==> src/rtl/rgb_led_arbiter.sv <==
// -----------------------------------------------------------------------------
// rgb_led_arbiter
//
// Shares one RGB status LED between NUM_REQ requesters. A round-robin arbiter
// picks one pending request while idle, latches its colour and duration,
// shows the colour for max(duration,1) cycles and then holds the LED blank
// for GAP_CYCLES cycles before it arbitrates again.
//
// Parameters
//   NUM_REQ    : number of requesters (>= 2)
//   DUR_WIDTH  : width of each per-requester duration field
//   GAP_CYCLES : forced blank cycles after every grant (0 allowed)
//
// Ports
//   clk        in   rising-edge clock
//   reset_n    in   asynchronous active-low reset
//   req        in   [NUM_REQ]            request bit per requester
//   req_color  in   [2*NUM_REQ]          colour code per requester
//                                        (00 blank, 01 red, 11 green, 10 blue)
//   req_dur    in   [DUR_WIDTH*NUM_REQ]  display cycles per requester
//   grant      out  [NUM_REQ]            one-hot, one-cycle acknowledge pulse
//   owner      out  [clog2(NUM_REQ)]     current / last granted requester
//   busy       out                       high while showing or in the gap
//   done       out                       pulse in the last show cycle
//   red/green/blue out                   LED drives, at most one high
// -----------------------------------------------------------------------------
module rgb_led_arbiter #(
    parameter int NUM_REQ    = 4,
    parameter int DUR_WIDTH  = 8,
    parameter int GAP_CYCLES = 2
) (
    input  logic                          clk,
    input  logic                          reset_n,
    input  logic [NUM_REQ-1:0]            req,
    input  logic [2*NUM_REQ-1:0]          req_color,
    input  logic [DUR_WIDTH*NUM_REQ-1:0]  req_dur,
    output logic [NUM_REQ-1:0]            grant,
    output logic [$clog2(NUM_REQ)-1:0]    owner,
    output logic                          busy,
    output logic                          done,
    output logic                          red,
    output logic                          green,
    output logic                          blue
);

    localparam int PTR_W = $clog2(NUM_REQ);
    // Always at least one bit wide, even when the gap is disabled.
    localparam int GAP_W = $clog2(GAP_CYCLES + 2);

    localparam logic [DUR_WIDTH-1:0] DUR_ZERO = {DUR_WIDTH{1'b0}};
    localparam logic [DUR_WIDTH-1:0] DUR_ONE  = DUR_WIDTH'(1);
    localparam logic [GAP_W-1:0]     GAP_ZERO = {GAP_W{1'b0}};
    localparam logic [GAP_W-1:0]     GAP_ONE  = GAP_W'(1);
    localparam logic [GAP_W-1:0]     GAP_LOAD = GAP_W'(GAP_CYCLES - 1);
    localparam logic [NUM_REQ-1:0]   ONEHOT_0 = NUM_REQ'(1);

    typedef enum logic [1:0] {
        ST_IDLE = 2'd0,
        ST_SHOW = 2'd1,
        ST_GAP  = 2'd2
    } state_t;

    // First requesting index at or after the priority pointer, wrapping.
    // Offsets are scanned from the far end so the nearest hit is kept last.
    function automatic logic [PTR_W-1:0] rr_pick(
        input logic [NUM_REQ-1:0] r,
        input logic [PTR_W-1:0]   p
    );
        logic [PTR_W-1:0] pick_v;
        logic [PTR_W-1:0] idx_v;
        pick_v = p;
        for (int offs = NUM_REQ - 1; offs >= 0; offs--) begin
            idx_v = PTR_W'((int'(p) + offs) % NUM_REQ);
            if (r[idx_v]) begin
                pick_v = idx_v;
            end else begin
                pick_v = pick_v;
            end
        end
        return pick_v;
    endfunction

    // Colour code to {red, green, blue}; blank and any unknown code give dark.
    function automatic logic [2:0] color_decode(input logic [1:0] code);
        logic [2:0] rgb_v;
        case (code)
            2'b01:   rgb_v = 3'b100;
            2'b11:   rgb_v = 3'b010;
            2'b10:   rgb_v = 3'b001;
            default: rgb_v = 3'b000;
        endcase
        return rgb_v;
    endfunction

    state_t                  state_r,   state_s;
    logic [PTR_W-1:0]        ptr_r,     ptr_s;
    logic [DUR_WIDTH-1:0]    dur_cnt_r, dur_cnt_s;
    logic [GAP_W-1:0]        gap_cnt_r, gap_cnt_s;
    logic [1:0]              color_r,   color_s;
    logic [NUM_REQ-1:0]      grant_r,   grant_s;
    logic [PTR_W-1:0]        owner_r,   owner_s;
    logic                    busy_r,    busy_s;
    logic                    done_r,    done_s;
    logic [2:0]              rgb_r,     rgb_s;

    logic [PTR_W-1:0]        win_s;
    logic [DUR_WIDTH-1:0]    sel_dur_s;
    logic [1:0]              sel_color_s;
    logic [DUR_WIDTH-1:0]    dur_arr_s   [NUM_REQ];
    logic [1:0]              color_arr_s [NUM_REQ];

    // Unpack the flat per-requester colour and duration buses.
    always_comb begin
        for (int i = 0; i < NUM_REQ; i++) begin
            dur_arr_s[i]   = req_dur[i*DUR_WIDTH +: DUR_WIDTH];
            color_arr_s[i] = req_color[2*i +: 2];
        end
    end

    // Next-state, counter and registered-output computation for the FSM.
    always_comb begin
        state_s     = state_r;
        ptr_s       = ptr_r;
        dur_cnt_s   = dur_cnt_r;
        gap_cnt_s   = gap_cnt_r;
        color_s     = color_r;
        owner_s     = owner_r;
        grant_s     = {NUM_REQ{1'b0}};
        win_s       = rr_pick(req, ptr_r);
        sel_dur_s   = dur_arr_s[win_s];
        sel_color_s = color_arr_s[win_s];

        case (state_r)
            ST_IDLE: begin
                if (|req) begin
                    state_s = ST_SHOW;
                    grant_s = ONEHOT_0 << win_s;
                    owner_s = win_s;
                    ptr_s   = PTR_W'((int'(win_s) + 1) % NUM_REQ);
                    color_s = sel_color_s;
                    // A zero duration still shows for one cycle.
                    if (sel_dur_s == DUR_ZERO) begin
                        dur_cnt_s = DUR_ZERO;
                    end else begin
                        dur_cnt_s = sel_dur_s - DUR_ONE;
                    end
                end else begin
                    state_s = ST_IDLE;
                end
            end
            ST_SHOW: begin
                if (dur_cnt_r == DUR_ZERO) begin
                    if (GAP_CYCLES > 0) begin
                        state_s   = ST_GAP;
                        gap_cnt_s = GAP_LOAD;
                    end else begin
                        state_s   = ST_IDLE;
                    end
                end else begin
                    dur_cnt_s = dur_cnt_r - DUR_ONE;
                end
            end
            ST_GAP: begin
                if (gap_cnt_r == GAP_ZERO) begin
                    state_s = ST_IDLE;
                end else begin
                    gap_cnt_s = gap_cnt_r - GAP_ONE;
                end
            end
            default: begin
                state_s = ST_IDLE;
            end
        endcase

        // Outputs are derived from the next state so they line up with it
        // once registered.
        busy_s = (state_s != ST_IDLE);
        done_s = (state_s == ST_SHOW) && (dur_cnt_s == DUR_ZERO);
        if (state_s == ST_SHOW) begin
            rgb_s = color_decode(color_s);
        end else begin
            rgb_s = 3'b000;
        end
    end

    // State, counters and output registers with asynchronous clear.
    always_ff @(posedge clk or negedge reset_n) begin
        if (!reset_n) begin
            state_r   <= ST_IDLE;
            ptr_r     <= {PTR_W{1'b0}};
            dur_cnt_r <= DUR_ZERO;
            gap_cnt_r <= GAP_ZERO;
            color_r   <= 2'b00;
            grant_r   <= {NUM_REQ{1'b0}};
            owner_r   <= {PTR_W{1'b0}};
            busy_r    <= 1'b0;
            done_r    <= 1'b0;
            rgb_r     <= 3'b000;
        end else begin
            state_r   <= state_s;
            ptr_r     <= ptr_s;
            dur_cnt_r <= dur_cnt_s;
            gap_cnt_r <= gap_cnt_s;
            color_r   <= color_s;
            grant_r   <= grant_s;
            owner_r   <= owner_s;
            busy_r    <= busy_s;
            done_r    <= done_s;
            rgb_r     <= rgb_s;
        end
    end

    assign grant = grant_r;
    assign owner = owner_r;
    assign busy  = busy_r;
    assign done  = done_r;
    assign red   = rgb_r[2];
    assign green = rgb_r[1];
    assign blue  = rgb_r[0];

endmodule

==> config.mk <==
export PLATFORM = asap7
export DESIGN_NAME = rgb_led_arbiter
export DESIGN_NICKNAME = d
export VERILOG_FILES = /design/src/rtl/rgb_led_arbiter.sv
export SDC_FILE = /design/constraint.sdc
export NUM_CORES = 1
export LEC_CHECK = 0
export BUFFER_PORTS_ARGS = -buffer_cell BUFx2_ASAP7_75t_R
export CORE_AREA = 1 1 9.8 14.3
export CORNER = BC
export CTS_CLUSTER_SIZE = 30
export DETAILED_ROUTE_END_ITERATION = 12
export DIE_AREA = 0 0 10.8 15.3
export PLACE_DENSITY = 0.48
export SLEW_MARGIN = 20
export SYNTH_ARGS = -nofsm -noshare
export SYNTH_HDL_FRONTEND = slang
export SYNTH_SLANG_ARGS = --single-unit
export TNS_END_PERCENT = 100
==> constraint.sdc <==
# times in ps, capacitances in fF
create_clock -name clk -period 725 [get_ports clk]
set_input_delay 0 -clock clk [delete_from_list [all_inputs] [get_ports clk]]
set_output_delay 0 -clock clk [all_outputs]
set_load 1 [all_outputs]
==> asap7_excerpts/config.mk <==
# Some lines of asap7/config.mk
# The design's config.mk overrides what is set with ?=.
export DONT_USE_CELLS          = *x1p*_ASAP7* *xp*_ASAP7*
export DONT_USE_CELLS          += SDF* ICG*
export PLACE_DENSITY ?= 0.60
export MIN_ROUTING_LAYER       ?= M2
export MIN_CLK_ROUTING_LAYER   ?= M4
export MAX_ROUTING_LAYER       ?= M7
==> asap7_excerpts/tech.lef <==
# Some lines of asap7/lef/asap7_tech_1x_201209.lef
LAYER M2
  TYPE ROUTING ;
  DIRECTION HORIZONTAL ;
  WIDTH 0.018 ;
  PITCH 0.045 0.036 ;
END M2
LAYER M3
  TYPE ROUTING ;
  DIRECTION VERTICAL ;
  PITCH 0.036 ;
  WIDTH 0.018 ;
END M3
LAYER M4
  TYPE ROUTING ;
  DIRECTION HORIZONTAL ;
  PITCH 0.048 ;
  WIDTH 0.024 ;
END M4
LAYER M5
  TYPE ROUTING ;
  DIRECTION VERTICAL ;
  PITCH 0.048 ;
  WIDTH 0.024 ;
END M5
LAYER M6
  TYPE ROUTING ;
  DIRECTION HORIZONTAL ;
  PITCH 0.064 ;
  WIDTH 0.032 ;
END M6
LAYER M7
  TYPE ROUTING ;
  DIRECTION VERTICAL ;
  PITCH 0.064 ;
  WIDTH 0.032 ;
  TYPE ROUTING ;
  DIRECTION VERTICAL ;
END M7
# Some lines of asap7/lef/asap7sc7p5t_28_R_1x_220121a.lef
SITE asap7sc7p5t
  CLASS CORE ;
  SIZE 0.054 BY 0.270 ;
END asap7sc7p5t
==> asap7_excerpts/setRC.tcl <==
# Some lines of asap7/setRC.tcl
# Resistance in kohm and capacitance in fF, per um of wire. Final timing uses extracted values instead.
set_layer_rc -layer M2 -resistance 4.62311E-02 -capacitance 1.84542E-01
set_layer_rc -layer M3 -resistance 3.63251E-02 -capacitance 1.53955E-01
set_layer_rc -layer M4 -resistance 2.03083E-02 -capacitance 1.89434E-01
set_layer_rc -layer M5 -resistance 1.93005E-02 -capacitance 1.71593E-01
set_layer_rc -layer M6 -resistance 1.18619E-02 -capacitance 1.76146E-01
set_layer_rc -layer M7 -resistance 1.25311E-02 -capacitance 1.47030E-01
set_wire_rc -signal -resistance 3.23151E-02 -capacitance 1.73323E-01
set_wire_rc -clock -resistance 5.13971E-02 -capacitance 1.44549E-01
==> asap7_excerpts/cells.lib <==
/* Parts of the Liberty data used for synthesis and timing (excerpt, values as in the source). It
   holds, for a selection of cell families, the type with the most total area after synthesis of the
   first run. Some cells of the worst setup path after synthesis of the first run are included. Some
   of that path's arcs have their delay table, with only the index points near the path's slews and
   loads. Of an arc's conditions, only those that set its delay on the path are kept. Further tables
   are examples, with their first few index points only. All files have the units and conditions of
   the first. Other cells, attributes and tables are omitted. */
/* asap7/lib/NLDM/asap7sc7p5t_AO_RVT_FF_nldm_211120.lib.gz */
library (asap7sc7p5t_AO_RVT_FF_nldm_211120) {
  delay_model : table_lookup;
  capacitive_load_unit (1,ff);
  leakage_power_unit : "1pW";
  time_unit : "1ps";
  voltage_unit : "1V";
  nom_temperature : 0;
  nom_voltage : 0.77;
  operating_conditions (PVT_0P77V_0C) {
    process : 1;
    temperature : 0;
    voltage : 0.77;
  }
  lu_table_template (delay_template_7x7_x1) {
    variable_1 : input_net_transition;
    variable_2 : total_output_net_capacitance;
  }
  cell (AO211x2_ASAP7_75t_R) {
    area : 0.23328;
    leakage_power () {
      value : 124.736;
    }
    pin (Y) {
      direction : output;
      function : "(A1 * A2) + (B) + (C)";
      timing () {
        related_pin : "C";
        timing_sense : positive_unate;
        timing_type : combinational;
        when : "(A1 * !A2 * !B)";
        cell_fall (delay_template_7x7_x1) {
          index_1 ("5, 10, 20, 40");
          index_2 ("1.44, 2.88, 5.76");
          values ( \
            "16.0451, 18.5376, 22.6648", \
            "17.4305, 19.9253, 24.1194", \
            "20.1324, 22.6113, 26.7289", \
            "23.9748, 26.5362, 30.7553" \
          );
        }
      }
    }
    pin (A1) {
      direction : input;
      capacitance : 0.99904;
      rise_capacitance : 0.983469;
      fall_capacitance : 0.99904;
    }
    pin (A2) {
      direction : input;
      capacitance : 0.946684;
      rise_capacitance : 0.937693;
      fall_capacitance : 0.946684;
    }
    pin (B) {
      direction : input;
      capacitance : 0.903784;
      rise_capacitance : 0.888468;
      fall_capacitance : 0.903784;
    }
    pin (C) {
      direction : input;
      capacitance : 0.944065;
      rise_capacitance : 0.944065;
      fall_capacitance : 0.942056;
    }
  }
  cell (AOI22x1_ASAP7_75t_R) {
    area : 0.1458;
    pin (Y) {
      direction : output;
      function : "(!A1 * !B1) + (!A1 * !B2) + (!A2 * !B1) + (!A2 * !B2)";
      timing () {
        related_pin : "A2";
        timing_sense : negative_unate;
        timing_type : combinational;
        when : "(A1 * !B1 * B2)";
        cell_rise (delay_template_7x7_x1) {
          index_1 ("10, 20");
          index_2 ("1.44, 2.88");
          values ( \
            "11.6912, 15.4806", \
            "14.6556, 18.6225" \
          );
        }
      }
    }
    pin (A1) {
      direction : input;
      capacitance : 1.19891;
      rise_capacitance : 1.19891;
      fall_capacitance : 1.18192;
    }
    pin (A2) {
      direction : input;
      capacitance : 1.33496;
      rise_capacitance : 1.33496;
      fall_capacitance : 1.33453;
    }
    pin (B1) {
      direction : input;
      capacitance : 1.10319;
      rise_capacitance : 1.10246;
      fall_capacitance : 1.10319;
    }
    pin (B2) {
      direction : input;
      capacitance : 1.24856;
      rise_capacitance : 1.23395;
      fall_capacitance : 1.24856;
    }
  }
}
/* asap7/lib/NLDM/asap7sc7p5t_INVBUF_RVT_FF_nldm_220122.lib.gz */
library (asap7sc7p5t_INVBUF_RVT_FF_nldm_211120) {
  lu_table_template (delay_template_7x7_x1) {
    variable_1 : input_net_transition;
    variable_2 : total_output_net_capacitance;
  }
  cell (BUFx6f_ASAP7_75t_R) {
    area : 0.1458;
    pin (Y) {
      direction : output;
      function : "A";
      timing () {
        related_pin : "A";
        timing_sense : positive_unate;
        timing_type : combinational;
        cell_fall (delay_template_7x7_x1) {
          index_1 ("10, 20, 40");
          index_2 ("2.88, 5.76, 11.52");
          values ( \
            "13.3651, 14.9841, 17.745", \
            "16.4406, 18.0847, 20.795", \
            "20.8547, 22.59, 25.426" \
          );
        }
      }
    }
    pin (A) {
      direction : input;
      capacitance : 1.33316;
      rise_capacitance : 1.33316;
      fall_capacitance : 1.32962;
    }
  }
  cell (INVx1_ASAP7_75t_R) {
    area : 0.04374;
    leakage_power () {
      value : 32.6162;
    }
    pin (Y) {
      direction : output;
      function : "!A";
    }
    pin (A) {
      direction : input;
      capacitance : 0.683716;
      rise_capacitance : 0.683678;
      fall_capacitance : 0.683716;
    }
  }
}
/* asap7/lib/NLDM/asap7sc7p5t_OA_RVT_FF_nldm_211120.lib.gz */
library (asap7sc7p5t_OA_RVT_FF_nldm_211120) {
  lu_table_template (delay_template_7x7_x1) {
    variable_1 : input_net_transition;
    variable_2 : total_output_net_capacitance;
  }
  cell (OA211x2_ASAP7_75t_R) {
    area : 0.11664;
    leakage_power () {
      value : 109.87;
    }
    pin (Y) {
      direction : output;
      function : "(A1 * B * C) + (A2 * B * C)";
      timing () {
        related_pin : "A1";
        timing_sense : positive_unate;
        timing_type : combinational;
        cell_rise (delay_template_7x7_x1) {
          index_1 ("10, 20");
          index_2 ("1.44, 2.88");
          values ( \
            "20.7787, 23.5675", \
            "23.5121, 26.3686" \
          );
        }
      }
    }
    pin (A1) {
      direction : input;
      capacitance : 0.541166;
      rise_capacitance : 0.536639;
      fall_capacitance : 0.541166;
    }
    pin (A2) {
      direction : input;
      capacitance : 0.570419;
      rise_capacitance : 0.570067;
      fall_capacitance : 0.570419;
    }
    pin (B) {
      direction : input;
      capacitance : 0.437017;
      rise_capacitance : 0.437017;
      fall_capacitance : 0.430291;
    }
    pin (C) {
      direction : input;
      capacitance : 0.447261;
      rise_capacitance : 0.447261;
      fall_capacitance : 0.439142;
    }
  }
}
/* asap7/lib/NLDM/asap7sc7p5t_SIMPLE_RVT_FF_nldm_211120.lib.gz */
library (asap7sc7p5t_SIMPLE_RVT_FF_nldm_250407) {
  lu_table_template (delay_template_7x7) {
    variable_1 : input_net_transition;
    variable_2 : total_output_net_capacitance;
  }
  cell (AND5x2_ASAP7_75t_R) {
    area : 0.2916;
    pin (Y) {
      direction : output;
      function : "(A * B * C * D * E)";
      timing () {
        related_pin : "E";
        timing_sense : positive_unate;
        timing_type : combinational;
        cell_rise (delay_template_7x7) {
          index_1 ("5, 10");
          index_2 ("5.76, 11.52");
          values ( \
            "35.9003, 44.987", \
            "36.7176, 45.8078" \
          );
        }
      }
    }
    pin (A) {
      direction : input;
      capacitance : 1.08663;
      rise_capacitance : 1.08328;
      fall_capacitance : 1.08663;
    }
    pin (B) {
      direction : input;
      capacitance : 1.0386;
      rise_capacitance : 1.0386;
      fall_capacitance : 1.00759;
    }
    pin (C) {
      direction : input;
      capacitance : 1.07039;
      rise_capacitance : 1.07039;
      fall_capacitance : 1.03911;
    }
    pin (D) {
      direction : input;
      capacitance : 1.03709;
      rise_capacitance : 1.03709;
      fall_capacitance : 1.00225;
    }
    pin (E) {
      direction : input;
      capacitance : 1.02537;
      rise_capacitance : 1.02537;
      fall_capacitance : 0.990492;
    }
  }
  cell (OR2x2_ASAP7_75t_R) {
    area : 0.08748;
    pin (Y) {
      direction : output;
      function : "(A) + (B)";
      timing () {
        related_pin : "B";
        timing_sense : positive_unate;
        timing_type : combinational;
        cell_rise (delay_template_7x7) {
          index_1 ("10, 20");
          index_2 ("2.88, 5.76");
          values ( \
            "17.3886, 21.5341", \
            "20.1622, 24.3099" \
          );
        }
      }
    }
    pin (A) {
      direction : input;
      capacitance : 0.574119;
      rise_capacitance : 0.561511;
      fall_capacitance : 0.574119;
    }
    pin (B) {
      direction : input;
      capacitance : 0.572042;
      rise_capacitance : 0.572042;
      fall_capacitance : 0.571471;
    }
  }
}
/* asap7/lib/NLDM/asap7sc7p5t_SEQ_RVT_FF_nldm_220123.lib */
library (asap7sc7p5t_SEQ_RVT_FF_nldm_220123) {
  lu_table_template (delay_template_7x7) {
    variable_1 : input_net_transition;
    variable_2 : total_output_net_capacitance;
  }
  power_lut_template (passive_power_template_7x1) {
    variable_1 : input_transition_time;
  }
  cell (DFFASRHQNx1_ASAP7_75t_R) {
    area : 0.37908;
    leakage_power () {
      value : 190.671;
    }
    pin (QN) {
      direction : output;
      function : "IQN";
      timing () {
        related_pin : "CLK";
        timing_sense : non_unate;
        timing_type : rising_edge;
        cell_fall (delay_template_7x7) {
          index_1 ("5, 10");
          index_2 ("5.76, 11.52");
          values ( \
            "56.3899, 71.9257", \
            "57.9249, 73.4601" \
          );
        }
      }
    }
    pin (CLK) {
      direction : input;
      capacitance : 0.503152;
      rise_capacitance : 0.503152;
      fall_capacitance : 0.502958;
      internal_power () {
        when : "(!D * !RESETN * !SETN * !QN)";
        rise_power (passive_power_template_7x1) {
          index_1 ("5, 10, 20");
          values ( \
            "0.3345, 0.32966, 0.324972" \
          );
        }
      }
    }
    pin (D) {
      direction : input;
      capacitance : 0.623429;
      rise_capacitance : 0.623429;
      fall_capacitance : 0.620511;
    }
    pin (RESETN) {
      direction : input;
      capacitance : 0.802909;
      rise_capacitance : 0.802909;
      fall_capacitance : 0.800303;
    }
    pin (SETN) {
      direction : input;
      capacitance : 1.16446;
      rise_capacitance : 1.16211;
      fall_capacitance : 1.16446;
    }
    ff (IQN,IQNN) {
      clear : "!SETN";
      clocked_on : "CLK";
      next_state : "!D";
      preset : "!RESETN";
    }
  }
}
## Use of the excerpt's cells after synthesis of the first run

Cells by type:

| library cell | number | area of all instances (µm²) |
|---|---|---|
| DFFASRHQNx1 | 27 | 10.235 |
| AO211x2 | 16 | 3.732 |
| OA211x2 | 24 | 2.799 |
| INVx1 | 31 | 1.356 |
| AOI22x1 | 5 | 0.729 |
| AND5x2 | 1 | 0.292 |
| BUFx6f | 2 | 0.292 |
| OR2x2 | 2 | 0.175 |
| types not in the excerpt (30) | 124 | 12.655 |
| total | 232 | 32.266 |

## Worst setup path after synthesis of the first run, arc by arc

OpenSTA, ideal clock, no wires.

- Path kind: register to register
- Launch clock arrival: 0.0 ps

Arcs:

| library cell | timing arc | transitions | slew at the input (ps) | load capacitance (fF) | cell delay (ps) | output arrival (ps) |
|---|---|---|---|---|---|---|
| DFFASRHQNx1 | CLK to QN | rise to fall | 0.0 | 7.20 | 58.7 | 58.7 |
| AO221x1 | C to Y | fall to fall | 47.0 | 1.69 | 32.6 | 91.4 |
| AO32x2 | B2 to Y | fall to fall | 14.2 | 4.16 | 33.6 | 125.0 |
| BUFx6f | A to Y | fall to fall | 17.2 | 8.21 | 18.4 | 143.4 |
| AO211x2 | C to Y | fall to fall | 10.6 | 2.35 | 19.2 | 162.5 |
| AOI22x1 | A2 to Y | fall to rise | 10.0 | 1.87 | 12.8 | 175.4 |
| AND4x2 | A to Y | rise to rise | 19.2 | 3.25 | 31.4 | 206.7 |
| OR2x2 | B to Y | rise to rise | 17.8 | 3.44 | 20.4 | 227.1 |
| OA211x2 | A1 to Y | rise to rise | 13.6 | 1.03 | 21.0 | 248.1 |
| AND5x2 | E to Y | rise to rise | 9.0 | 0.62 | 28.4 | 276.5 |

- Data arrival time: 276.5 ps
- Required time: 710.1 ps
- Slack: 433.5 ps

==> metrics, run 1 <==
Final Setup Violations=0; WL per Instance=~1.6 um; NumNets Final=362; DP Area=39.1 um^2; achievable clock frequency=approximately 2.9 GHz; power consumption=between 100 and 150 uW; routability-driven placement congestion ratio=0.527; Max VDD drop=a little over 0.7 mV; Iter 0 DRT Violations=38; unrepaired setup endpoints after global routing=false; worst-margin pin slew=between 100 and 150 ps; FF-to-FF Start=ptr_r[0]; Pins Over Slew Limit=0; synth unique cells=38; grt peak-use layer=M3; most common cell after layout, fill and taps aside=BUFx2; Root Buffer=BUFx4; clock transition at the registers of the reported paths=22 ps; Design Area, Final=40.3 um^2; I/O Buffers=56; remaining antenna violation count=0; status=finished clean; CP required=756 ps; yosys warns=1; Clock Skew=between 2 and 3 ps; PD cells=2550 nW/um^2; CTS max path bufs=2; routed vias/inst=5.78; switching power total=approximately 36 uW; main flop type after synthesis=DFFASRHQNx1; Clk Latency, worst-skew pair=42 ps; area grow syn2layout=24.8%; Fill cells=581; P_int=66.2 uW; GR M3 Demand/Resource=12.1%; # IOs=57; WS Path Type=reg2reg; type of the most critical hold path=in2async; drt first pass iters=3; Fin Hold WS=2.00 ps; Rows=48; WP data arrival=379 ps; Via Count=2376; Yosys top cell by area=DFFASRHQNx1; total track usage=5.19%; Final Util=35.5%; Post-Syn Area=between 30 and 40 um^2; Setup Buffers After CTS=0; Flop pwr share=36.2%; Max transition margin=57.6%; core area=approximately 110 um^2; M2 global-route usage=a little under a tenth; Worst Setup End Kind=flop; CP max FO=21; leakage power=21.1 nW; commonest cells after routing, fill and taps aside=BUFx2 (67), INVx1 (31), DFFASRHQNx1 (27), TIEHIx1 (27), OA211x2 (24); clock power share=28.6%; Synth Instances=232; Setup TNS Final=0 ps; Post-Place Setup Slack=379 ps; H-tree depth=1; final WL=667 um; CTS tree=done; Die Ht=15.3 um; clock period minus worst slack=~350 ps; Worst setup SP type=flop; post-synthesis register bit count=27; starting density of the core=approximately 28%; max cap viols=0; dpl hpwl=558 um; worst r2r path cells=8; R2R Setup Slk=377 ps; first-pass GRT wire length=1080 um; Final Non-Filler Cells=~410; Clock Sink Count=27; GR Util M4=1.18%; synthesized area per cell=0.139 um^2; Comb pwr share=35.1%; share of flip-flops with an asynchronous set or reset=100%; layout cell share with drive strength beyond 1=46.7%; Cells after DPL=396; n_diodes=0; grt total ovfl=0; part of the cycle the worst path needs=48.1%; total CTS buffers=3; top post-synthesis cells by area=DFFASRHQNx1 (32%), AO211x2 (12%), OA211x2 (8.7%); final worst slack=377 ps; largest net degree at the start of global routing=28; Sw Ratio=35.5%; Total Die Area=165 um^2; sequential share of the synthesized area=31.7%; drc violations=0; vias in the first global route=2376; Die X=~11 um; Synth top area share=31.7%; final hold vios=0; r2r endpoint=done
==> synth_stat cells, types with 2 or more instances <==
cell type and n:
OAI21x1 6, AND2x2 10, BUFx6f 2, NOR2x1 5, AND3x1 13, OR4x1 2, OR2x2 2, NOR3x1 3
DFFASRHQNx1 27, OR3x1 8, OA21x2 10, BUFx2 10, OA211x2 24, AO21x1 13, NAND2x1 12, AOI21x1 7
AO221x1 2, XNOR2x2 4, AO211x2 16, INVx1 31, AND5x1 3, XOR2x2 2, AOI22x1 5
==> worst max path at each step <==
stage                         from  endpoint  slack [ps]  cells past startpoint
final                     ptr_r[0]      done         377                      8
after global routing      ptr_r[0]      done         360                      8
after CTS                 ptr_r[0]      done         377                      8
after detailed placement  ptr_r[0]      done         379                      8
after global placement    ptr_r[0]      done         382                      8
after floorplan           ptr_r[1]      done         434                      9
==> layer usage <==
| layer | up-vias | routed length [um] |
|---|---|---|
| M2 | 1267 | 220 |
| M5 | 0 | 43 |
| M3 | 98 | 369 |
| M6 | 0 | 0 |
| M1 | 974 | - |
| M7 | - | 0 |
| M4 | 37 | 33 |
==> critical path, stage by stage, from the launching register on <==
cell,delay (ps)
DFFASRHQNx1,57
AO21x1,50
OAI21x1,76
AO211x2,38
AND2x2,18
XNOR2x2,24
OA31x2,18
OA211x2,20
AND5x2,28
==> state kept, by name (all words and copies together) (netlist names) <==
| name | flops |
|---|---|
| ptr_r | 2 |
| color_r | 2 |
| dur_cnt_r | 8 |
| done | 1 |
| gap_cnt_r | 2 |
| rgb_r | 3 |
| owner | 2 |
| busy | 1 |
| state_r | 2 |
| grant | 4 |
==> power by group through the flow <==
stage / registers (mW) / logic (mW) / clock network (mW)
floorplan: 0.0385 / 0.0274 / 0
global placement: 0.0385 / 0.0352 / 0
detailed placement: 0.0385 / 0.0352 / 0
CTS: 0.0372 / 0.0363 / 0.0304
global route: 0.0372 / 0.0380 / 0.0321
finish: 0.0372 / 0.0361 / 0.0294
==> timing repair <==
action,4_1_cts,5_1_grt
hold buffers,11,0
gates resized for setup,0,0
hold endpoints to repair,30,0
==> kinds of logic (layout without fill, tap and decap cells) <==
family	after synthesis	after routing	share of synthesized area (%)
AND/OR/NAND/NOR	63	63	19.3
XOR/XNOR	6	6	2.98
other	1	27	0.136
buffers and inverters	47	104	8.40
flip-flops	27	27	31.7
AO/OA/AOI/OAI	88	88	37.5
==> area by class of cell <==
type / count / area (um^2) / share of cell area (%)
Inverter: 33 / 1.49 / 3.69
Tap cell: 96 / 2.80 / 6.95
Multi-Input combinational cell: 157 / 19.3 / 47.9
Clock inverter: 1 / 0.0875 / 0.217
Timing Repair Buffer: 67 / 4.88 / 12.1
Sequential cell: 27 / 10.2 / 25.4
Tie cell: 27 / 1.18 / 2.93
Clock buffer: 3 / 0.306 / 0.761
No activity file was read; power rests on OpenSTA's default activity.
==> run 2: changes to the inputs <==
- PLACE_DENSITY: 0.48 -> 0.49
- clock period: 725 -> 290 ps (I/O delays scaled with it)
==> metrics, run 2 (synthesized netlist as in run 1, its figures left out) <==
status=finished with violations (was finished clean); failing checks=setup timing; worst-margin pin slew=89.6 ps (was 136 ps); routed vias/inst=5.71 (was 5.78); PD cells=6280 nW/um^2 (was 2550 nW/um^2); remaining antenna violation count=0 (unchanged); wire length on M3=409 um (was 369 um); clock power share=27.9% (was 28.6%); DP Area=40.5 um^2 (was 39.1 um^2); vias in the first global route=2524 (was 2376); Via Count=2500 (was 2376); NumNets Final=389 (was 362); unrepaired setup endpoints after global routing=true (was false); achievable clock frequency=3.45 GHz (was 2.87 GHz); Comb pwr share=37.7% (was 35.1%); Total Die Area=165 um^2 (unchanged); Clock Skew=3.04 ps (was 2.55 ps); Final Setup Violations=1 (was 0); Worst setup SP type=flop (unchanged); Fill cells=623 (was 581); type of the most critical hold path=in2async (unchanged); leakage power=24.0 nW (was 21.1 nW); Register Area=10.2 um^2 (unchanged); Final Util=37.9% (was 35.5%); final worst slack=-0.0155 ps (was 377 ps); Die Ht=15.3 um (unchanged); clock period minus worst slack=290 ps (was 348 ps); Cells after DPL=410 (was 396); Max VDD drop=2.10 mV (was 0.707 mV); Biggest register=dur_cnt_r (unchanged); max cap viols=0 (unchanged); Iter 0 DRT Violations=19 (was 38); largest net degree at the start of global routing=28 (unchanged); final hold vios=0 (unchanged); Critical-path top delay cell=DFFASRHQNx1 (was OAI21x1); r2r endpoint=done (unchanged); DRT M2 WL=225 um (was 220 um); Flop pwr share=34.4% (was 36.2%); commonest cells after routing, fill and taps aside=BUFx2 (67), INVx1 (31), DFFASRHQNx1 (27), TIEHIx1 (27), OA211x2 (24) (unchanged); layout cell share with drive strength beyond 1=50.9% (was 46.7%); Critical Path End=done (unchanged); worst r2r path cells=10 (was 8); first-pass GRT wire length=1150 um (was 1080 um); CP max FO=5 (was 21); I/O Buffers=56 (unchanged); area grow syn2layout=33.3% (was 24.8%); total CTS buffers=3 (unchanged); H-tree depth=1 (unchanged); Root Buffer=BUFx4 (unchanged); n_diodes=0 (unchanged); max incr delay on CP=61 ps (was 76 ps); CP required=320 ps (was 756 ps); drt first pass iters=4 (was 3); WP data arrival=320 ps (was 379 ps); total track usage=5.45% (was 5.19%); final WL=704 um (was 667 um); most common cell after layout, fill and taps aside=BUFx2 (unchanged); Worst Setup End Kind=flop (unchanged); core area=113 um^2 (unchanged); multi-input combinational cell area=19.4 um^2 (was 19.3 um^2); R2R Setup Slk=-0.02 ps (was 377 ps); Die X=10.8 um (unchanged); switching power total=95.3 uW (was 36.5 uW); power consumption=270 uW (was 103 uW); grt total ovfl=0 (unchanged); Clock Sink Count=27 (unchanged); FF-to-FF Start=ptr_r[1] (was ptr_r[0]); max reg flops=8 (unchanged); CP top delay family=compound AO/OA/AOI/OAI gates (unchanged); Cell Chain, Critical Path=BUFx3, AO31x2, BUFx6f, OA211x2, AO211x2, AOI22x1, AND4x2, OR2x2, OA21x2, AND5x2 (was AO21x1, OAI21x1, AO211x2, AND2x2, XNOR2x2, OA31x2, OA211x2, AND5x2); dpl hpwl=575 um (was 558 um); Pins Over Slew Limit=0 (unchanged); part of the cycle the worst path needs=100% (was 48.1%); CP bufs+invs=2 (was 0); clock transition at the registers of the reported paths=24 ps (was 22 ps); WL per Instance=1.61 um (was 1.62 um); routability-driven placement congestion ratio=0.520 (was 0.527); CTS max path bufs=2 (unchanged); WS Path Type=reg2reg (unchanged); Design Area, Final=43.0 um^2 (was 40.3 um^2); starting density of the core=28.5% (unchanged); Critical path origin=ptr_r[1] (was ptr_r[0]); drc violations=0 (unchanged); M4 WL=32 um (was 33 um); Max transition margin=72.0% (was 57.6%); # IOs=57 (unchanged); Clk Latency, worst-skew pair=42 ps (about the same); Rows=48 (unchanged); Final Non-Filler Cells=438 (was 411); Setup TNS Final=-0.0155 ps (was 0 ps); CTS tree=done (unchanged); cell depth of the worst setup path=10 (was 8); Sw Ratio=35.3% (was 35.5%); P_int=175 uW (was 66.2 uW)
run 2: cell count changes in the layout (fill, tap and decap cells not counted):
| cell | delta |
|---|---|
| AO32x1 | +1 |
| BUFx3 | +21 |
| BUFx6f | +5 |
| INVx4 | -1 |
| INVx5 | +1 |
| NOR2x1 | -1 |
| NOR2x2 | +1 |
run 2: worst register-to-register path, stage by stage, from the launching register on:
cell and delay [ps]:
DFFASRHQNx1 61, BUFx3 23, AO31x2 18, BUFx6f 16, OA211x2 23, AO211x2 20
AOI22x1 17, AND4x2 37, OR2x2 21, OA21x2 18, AND5x2 26
run 2: worst min-delay path by stage:
stage,from,slack (ps),depth (start not counted),to
2_1_floorplan,reset_n,-17,0,busy
3_3_place_gp,reset_n,16,1,grant[3]
3_5_place_dp,reset_n,16,1,grant[3]
4_1_cts,req_dur[15],0.8,5,dur_cnt_r[7]
5_1_grt,reset_n,1,4,grant[3]
6_report,reset_n,0.3,4,rgb_r[2]
run 2: final cells by class:
type | instances | share of cell area [%]
flip-flops and latches | 27 | 23.8
inverters | 33 | 3.46
clock inverters | 1 | 0.237
repair buffers | 93 | 17.3
clock buffers | 3 | 0.712
tie cells | 27 | 2.75
multi-input cells | 158 | 45.2
well taps | 96 | 6.51
run 2: repair_timing:
action | in CTS | in global routing
pin swaps | 10 | 3
setup buffers | 10 | 1
hold buffers | 9 | 0
endpoints found under the setup margin | 1 | 2
endpoints found under the hold margin | 30 | 0
resized for setup | 2 | 1
cloned | 4 | 1
run 2: power by group through the flow:
stage / Clock, mW / Sequential, mW / Combinational (mW)
after floorplan: 0 / 0.0961 / 0.0684
final: 0.0753 / 0.0930 / 0.102
after detailed placement: 0 / 0.0961 / 0.0927
after global routing: 0.0802 / 0.0930 / 0.107
after CTS: 0.0774 / 0.0930 / 0.101
after global placement: 0 / 0.0961 / 0.0925
run 2: through the flow:
step / hold WS, ps / setup WS, ps
floorplan: -16.9 / 2.68
global placement: 16.5 / 3.67
detailed placement: 16.4 / -1.90
CTS: 0.778 / 0.594
global route: 1.34 / -6.70
finish: 0.340 / -0.0155
run 2: layer usage:
metal | track usage [%] | up-vias | part of all wire, %
M6 | 0 | 0 | 0
M1 | - | 1032 | -
M3 | 12.8 | 83 | 58
M4 | 1.21 | 36 | 4.5
M7 | 0 | - | 0
M2 | 9.74 | 1349 | 32
M5 | 2.30 | 0 | 5.3
==> run 3: changes to the inputs <==
- ABC_AREA: not set -> 1
- CELL_PAD_IN_SITES_DETAIL_PLACEMENT: not set -> 0
- CELL_PAD_IN_SITES_GLOBAL_PLACEMENT: not set -> 1
- CORE_AREA: 1 1 9.8 14.3 -> 1 1 11 16.1
- DIE_AREA: 0 0 10.8 15.3 -> 0 0 12 17.1
- PLACE_DENSITY: 0.49 -> 0.59
==> metrics, run 3 <==
status=finished with violations (unchanged); failing checks=setup timing (unchanged); top post-synthesis cells by area=DFFASRHQNx1 (24%), OAI21x1 (14%), AOI21x1 (12%) (was DFFASRHQNx1 (32%), AO211x2 (12%), OA211x2 (8.7%)); final hold vios=0 (unchanged); first-pass GRT wire length=1540 um (was 1150 um); clock period minus worst slack=347 ps (was 290 ps); Worst Setup End Kind=flop (unchanged); routed vias/inst=5.39 (was 5.71); CP max FO=8 (was 5); synth unique cells=36 (was 38); H-tree depth=1 (unchanged); Clock Skew=2.43 ps (was 3.04 ps); WS Path Type=reg2reg (unchanged); Max transition margin=71.4% (was 72.0%); top cells by count, synth=INVx1 (66), OAI21x1 (49), AOI21x1 (43) (was INVx1 (31), DFFASRHQNx1 (27), OA211x2 (24)); Fill cells=807 (was 623); max reg flops=8 (unchanged); largest net degree at the start of global routing=28 (unchanged); remaining antenna violation count=0 (unchanged); Critical-path top delay cell=DFFASRHQNx1 (unchanged); commonest cells after routing, fill and taps aside=BUFx2 (70), INVx1 (65), OAI21x1 (49), AOI21x1 (43), BUFx3 (41) (was BUFx2 (67), INVx1 (31), DFFASRHQNx1 (27), TIEHIx1 (27), OA211x2 (24)); main flop type after synthesis=DFFASRHQNx1 (unchanged); Final Setup Violations=14 (was 1); Root Buffer=BUFx4 (unchanged); Die X=12 um (was 10.8 um); final worst slack=-56.9 ps (was -0.0155 ps); clock transition at the registers of the reported paths=23 ps (was 24 ps); # IOs=57 (unchanged); type of the most critical hold path=in2async (unchanged); starting density of the core=28.4% (was 28.5%); Rows=55 (was 48); CTS max path bufs=2 (unchanged); count leader, synth=INVx1 (unchanged); drt first pass iters=3 (was 4); drc violations=0 (unchanged); part of the cycle the worst path needs=120% (was 100%); Die Ht=17.1 um (was 15.3 um); final WL=920 um (was 704 um); Cell Chain, Critical Path=BUFx6f, XNOR2x2, NOR2x1, NOR2x1, OAI21x1, NAND3x2, NAND2x2, NOR2x1, AOI22x1, AND3x4, INVx4, OAI21x1, OAI21x1, AOI21x1, NAND3x1, NOR3x1 (was BUFx3, AO31x2, BUFx6f, OA211x2, AO211x2, AOI22x1, AND4x2, OR2x2, OA21x2, AND5x2); Synth Instances=349 (was 232); yosys warns=1 (unchanged); Total Die Area=205 um^2 (was 165 um^2); I/O Buffers=56 (unchanged); NumNets Final=537 (was 389); area grow syn2layout=32.7% (was 33.3%); multi-input combinational cell area=26.5 um^2 (was 19.4 um^2); share of flip-flops with an asynchronous set or reset=100% (unchanged); WP data arrival=379 ps (was 320 ps); Final Util=37.6% (was 37.9%); WL per Instance=1.53 um (was 1.61 um); sequential share of the synthesized area=24.5% (was 31.7%); post-synthesis register bit count=27 (unchanged); total CTS buffers=3 (unchanged); max cap viols=0 (unchanged); Register Area=10.2 um^2 (unchanged); most common cell after layout, fill and taps aside=BUFx2 (unchanged); Synth top area share=24.5% (was 31.7%); layout cell share with drive strength beyond 1=36.3% (was 50.9%); worst-margin pin slew=91.6 ps (was 89.6 ps); total track usage=5.62% (was 5.45%); n_diodes=0 (unchanged); Worst setup SP type=flop (unchanged); dpl hpwl=791 um (was 575 um); routability-driven placement congestion ratio=0.533 (was 0.520); Clock Sink Count=27 (unchanged); CTS tree=done (unchanged); Via Count=3236 (was 2500); synthesized area per cell=0.120 um^2 (was 0.139 um^2); max incr delay on CP=49 ps (was 61 ps); unrepaired setup endpoints after global routing=true (unchanged); Clk Latency, worst-skew pair=42 ps (about the same); Post-Syn Area=41.9 um^2 (was 32.3 um^2); CP required=322 ps (was 320 ps); Fin Hold WS=2.12 ps (was 0.340 ps); Biggest register=dur_cnt_r (unchanged); achievable clock frequency=2.88 GHz (was 3.45 GHz); vias in the first global route=3380 (was 2524); Pins Over Slew Limit=0 (unchanged); Yosys top cell by area=DFFASRHQNx1 (unchanged); core area=148 um^2 (was 113 um^2); Iter 0 DRT Violations=50 (was 19); grt total ovfl=0 (unchanged)
run 3: cell count changes after synthesis, sizes merged, moves of 5 or more:
| cell | before | now |
|---|---|---|
| OA21 | 10 | 5 |
| AO211 | 16 | 0 |
| OR3 | 8 | 0 |
| NOR2 | 5 | 36 |
| OAI21 | 6 | 49 |
| OA211 | 24 | 0 |
| NAND3 | 1 | 7 |
| NAND2 | 13 | 35 |
| XOR2 | 2 | 7 |
| AOI21 | 7 | 43 |
| INV | 33 | 71 |
run 3: metrics by stage:
| step | setup WS (ps) | cells | instance area [um^2] | TNS, ps |
|---|---|---|---|---|
| 3_5_place_dp | -55.6 | 577 | 53.4 | -460 |
| 6_report | -56.9 | 600 | 55.5 | -495 |
| 3_3_place_gp | -52.7 | 577 | 53.4 | -438 |
| 4_1_cts | -57.1 | 596 | 55.1 | -470 |
| 5_1_grt | -70.7 | 600 | 55.5 | -659 |
| 2_1_floorplan | -58.0 | 375 | 43.0 | -423 |
run 3: worst max-delay path: cells and delay by family (launching register included):
| family | cells | cell delay (ps) |
|---|---|---|
| xor gates and xnor gates | 1 | 36 |
| buffers and inverters | 2 | 25 |
| and+or+nand+nor | 8 | 129 |
| DFF | 1 | 49 |
| AOI/OAI and AO/OA | 5 | 89 |
run 3: layout make-up:
| type | instances | area share (%) |
|---|---|---|
| Multi-Input combinational cell | 236 | 47.7 |
| Timing Repair Buffer | 124 | 19.1 |
| Sequential cell | 27 | 18.4 |
| Inverter | 71 | 6.06 |
| Tap cell | 110 | 5.78 |
| Tie cell | 27 | 2.13 |
| Clock buffer | 3 | 0.551 |
| Clock inverter | 1 | 0.158 |
| Timing Repair inverter | 1 | 0.105 |
run 3: repair_timing:
| action | in CTS | in global routing |
|---|---|---|
| endpoints found under the setup margin | 14 | 14 |
| hold endpoints to repair | 31 | 0 |
| gates resized for setup | 6 | 4 |
| setup buffers | 2 | 3 |
| cloned | 0 | 2 |
| pin swaps | 4 | 4 |
| hold buffers | 13 | 0 |
run 3: logic make-up after synthesis:
logic type	Yosys count	synth area share, %
AND/OR/NAND/NOR	106	26.2
AO/OA/AOI/OAI	121	33.3
buffers and inverters	85	12.5
flip-flops	27	24.5
other	1	0.104
XOR/XNOR	9	3.45
run 3: worst paths after layout:
path	from	end	slack (ps)	cells after the start
setup reg to reg	ptr_r[0]	done	-57	16
setup / recovery	ptr_r[0]	done	-57	16
hold / removal	reset_n	rgb_r[1]	2	4
min in group clk	req_color[0]	color_r[0]	7	6
max in group asynchronous	reset_n	ptr_r[1]	266	4
hold reg to reg	gap_cnt_r[0]	gap_cnt_r[0]	38	1
run 3: per-layer routing:
metal  track usage, %  routed length [um]  share of wire, %  vias to the layer above
M2               10.3                 309                34                     1726
M3               13.3                 524                57                      102
M6                  0                   0                 0                        0
M5               2.17                  44               4.8                        0
M7                  0                   0                 0                        -
M1                  -                   -                 -                     1373
M4               1.20                  42               4.6                       35
Power of run 3 is not shown: default switching activity piles up to over one toggle a cycle in this logic, so the estimate is an artifact.
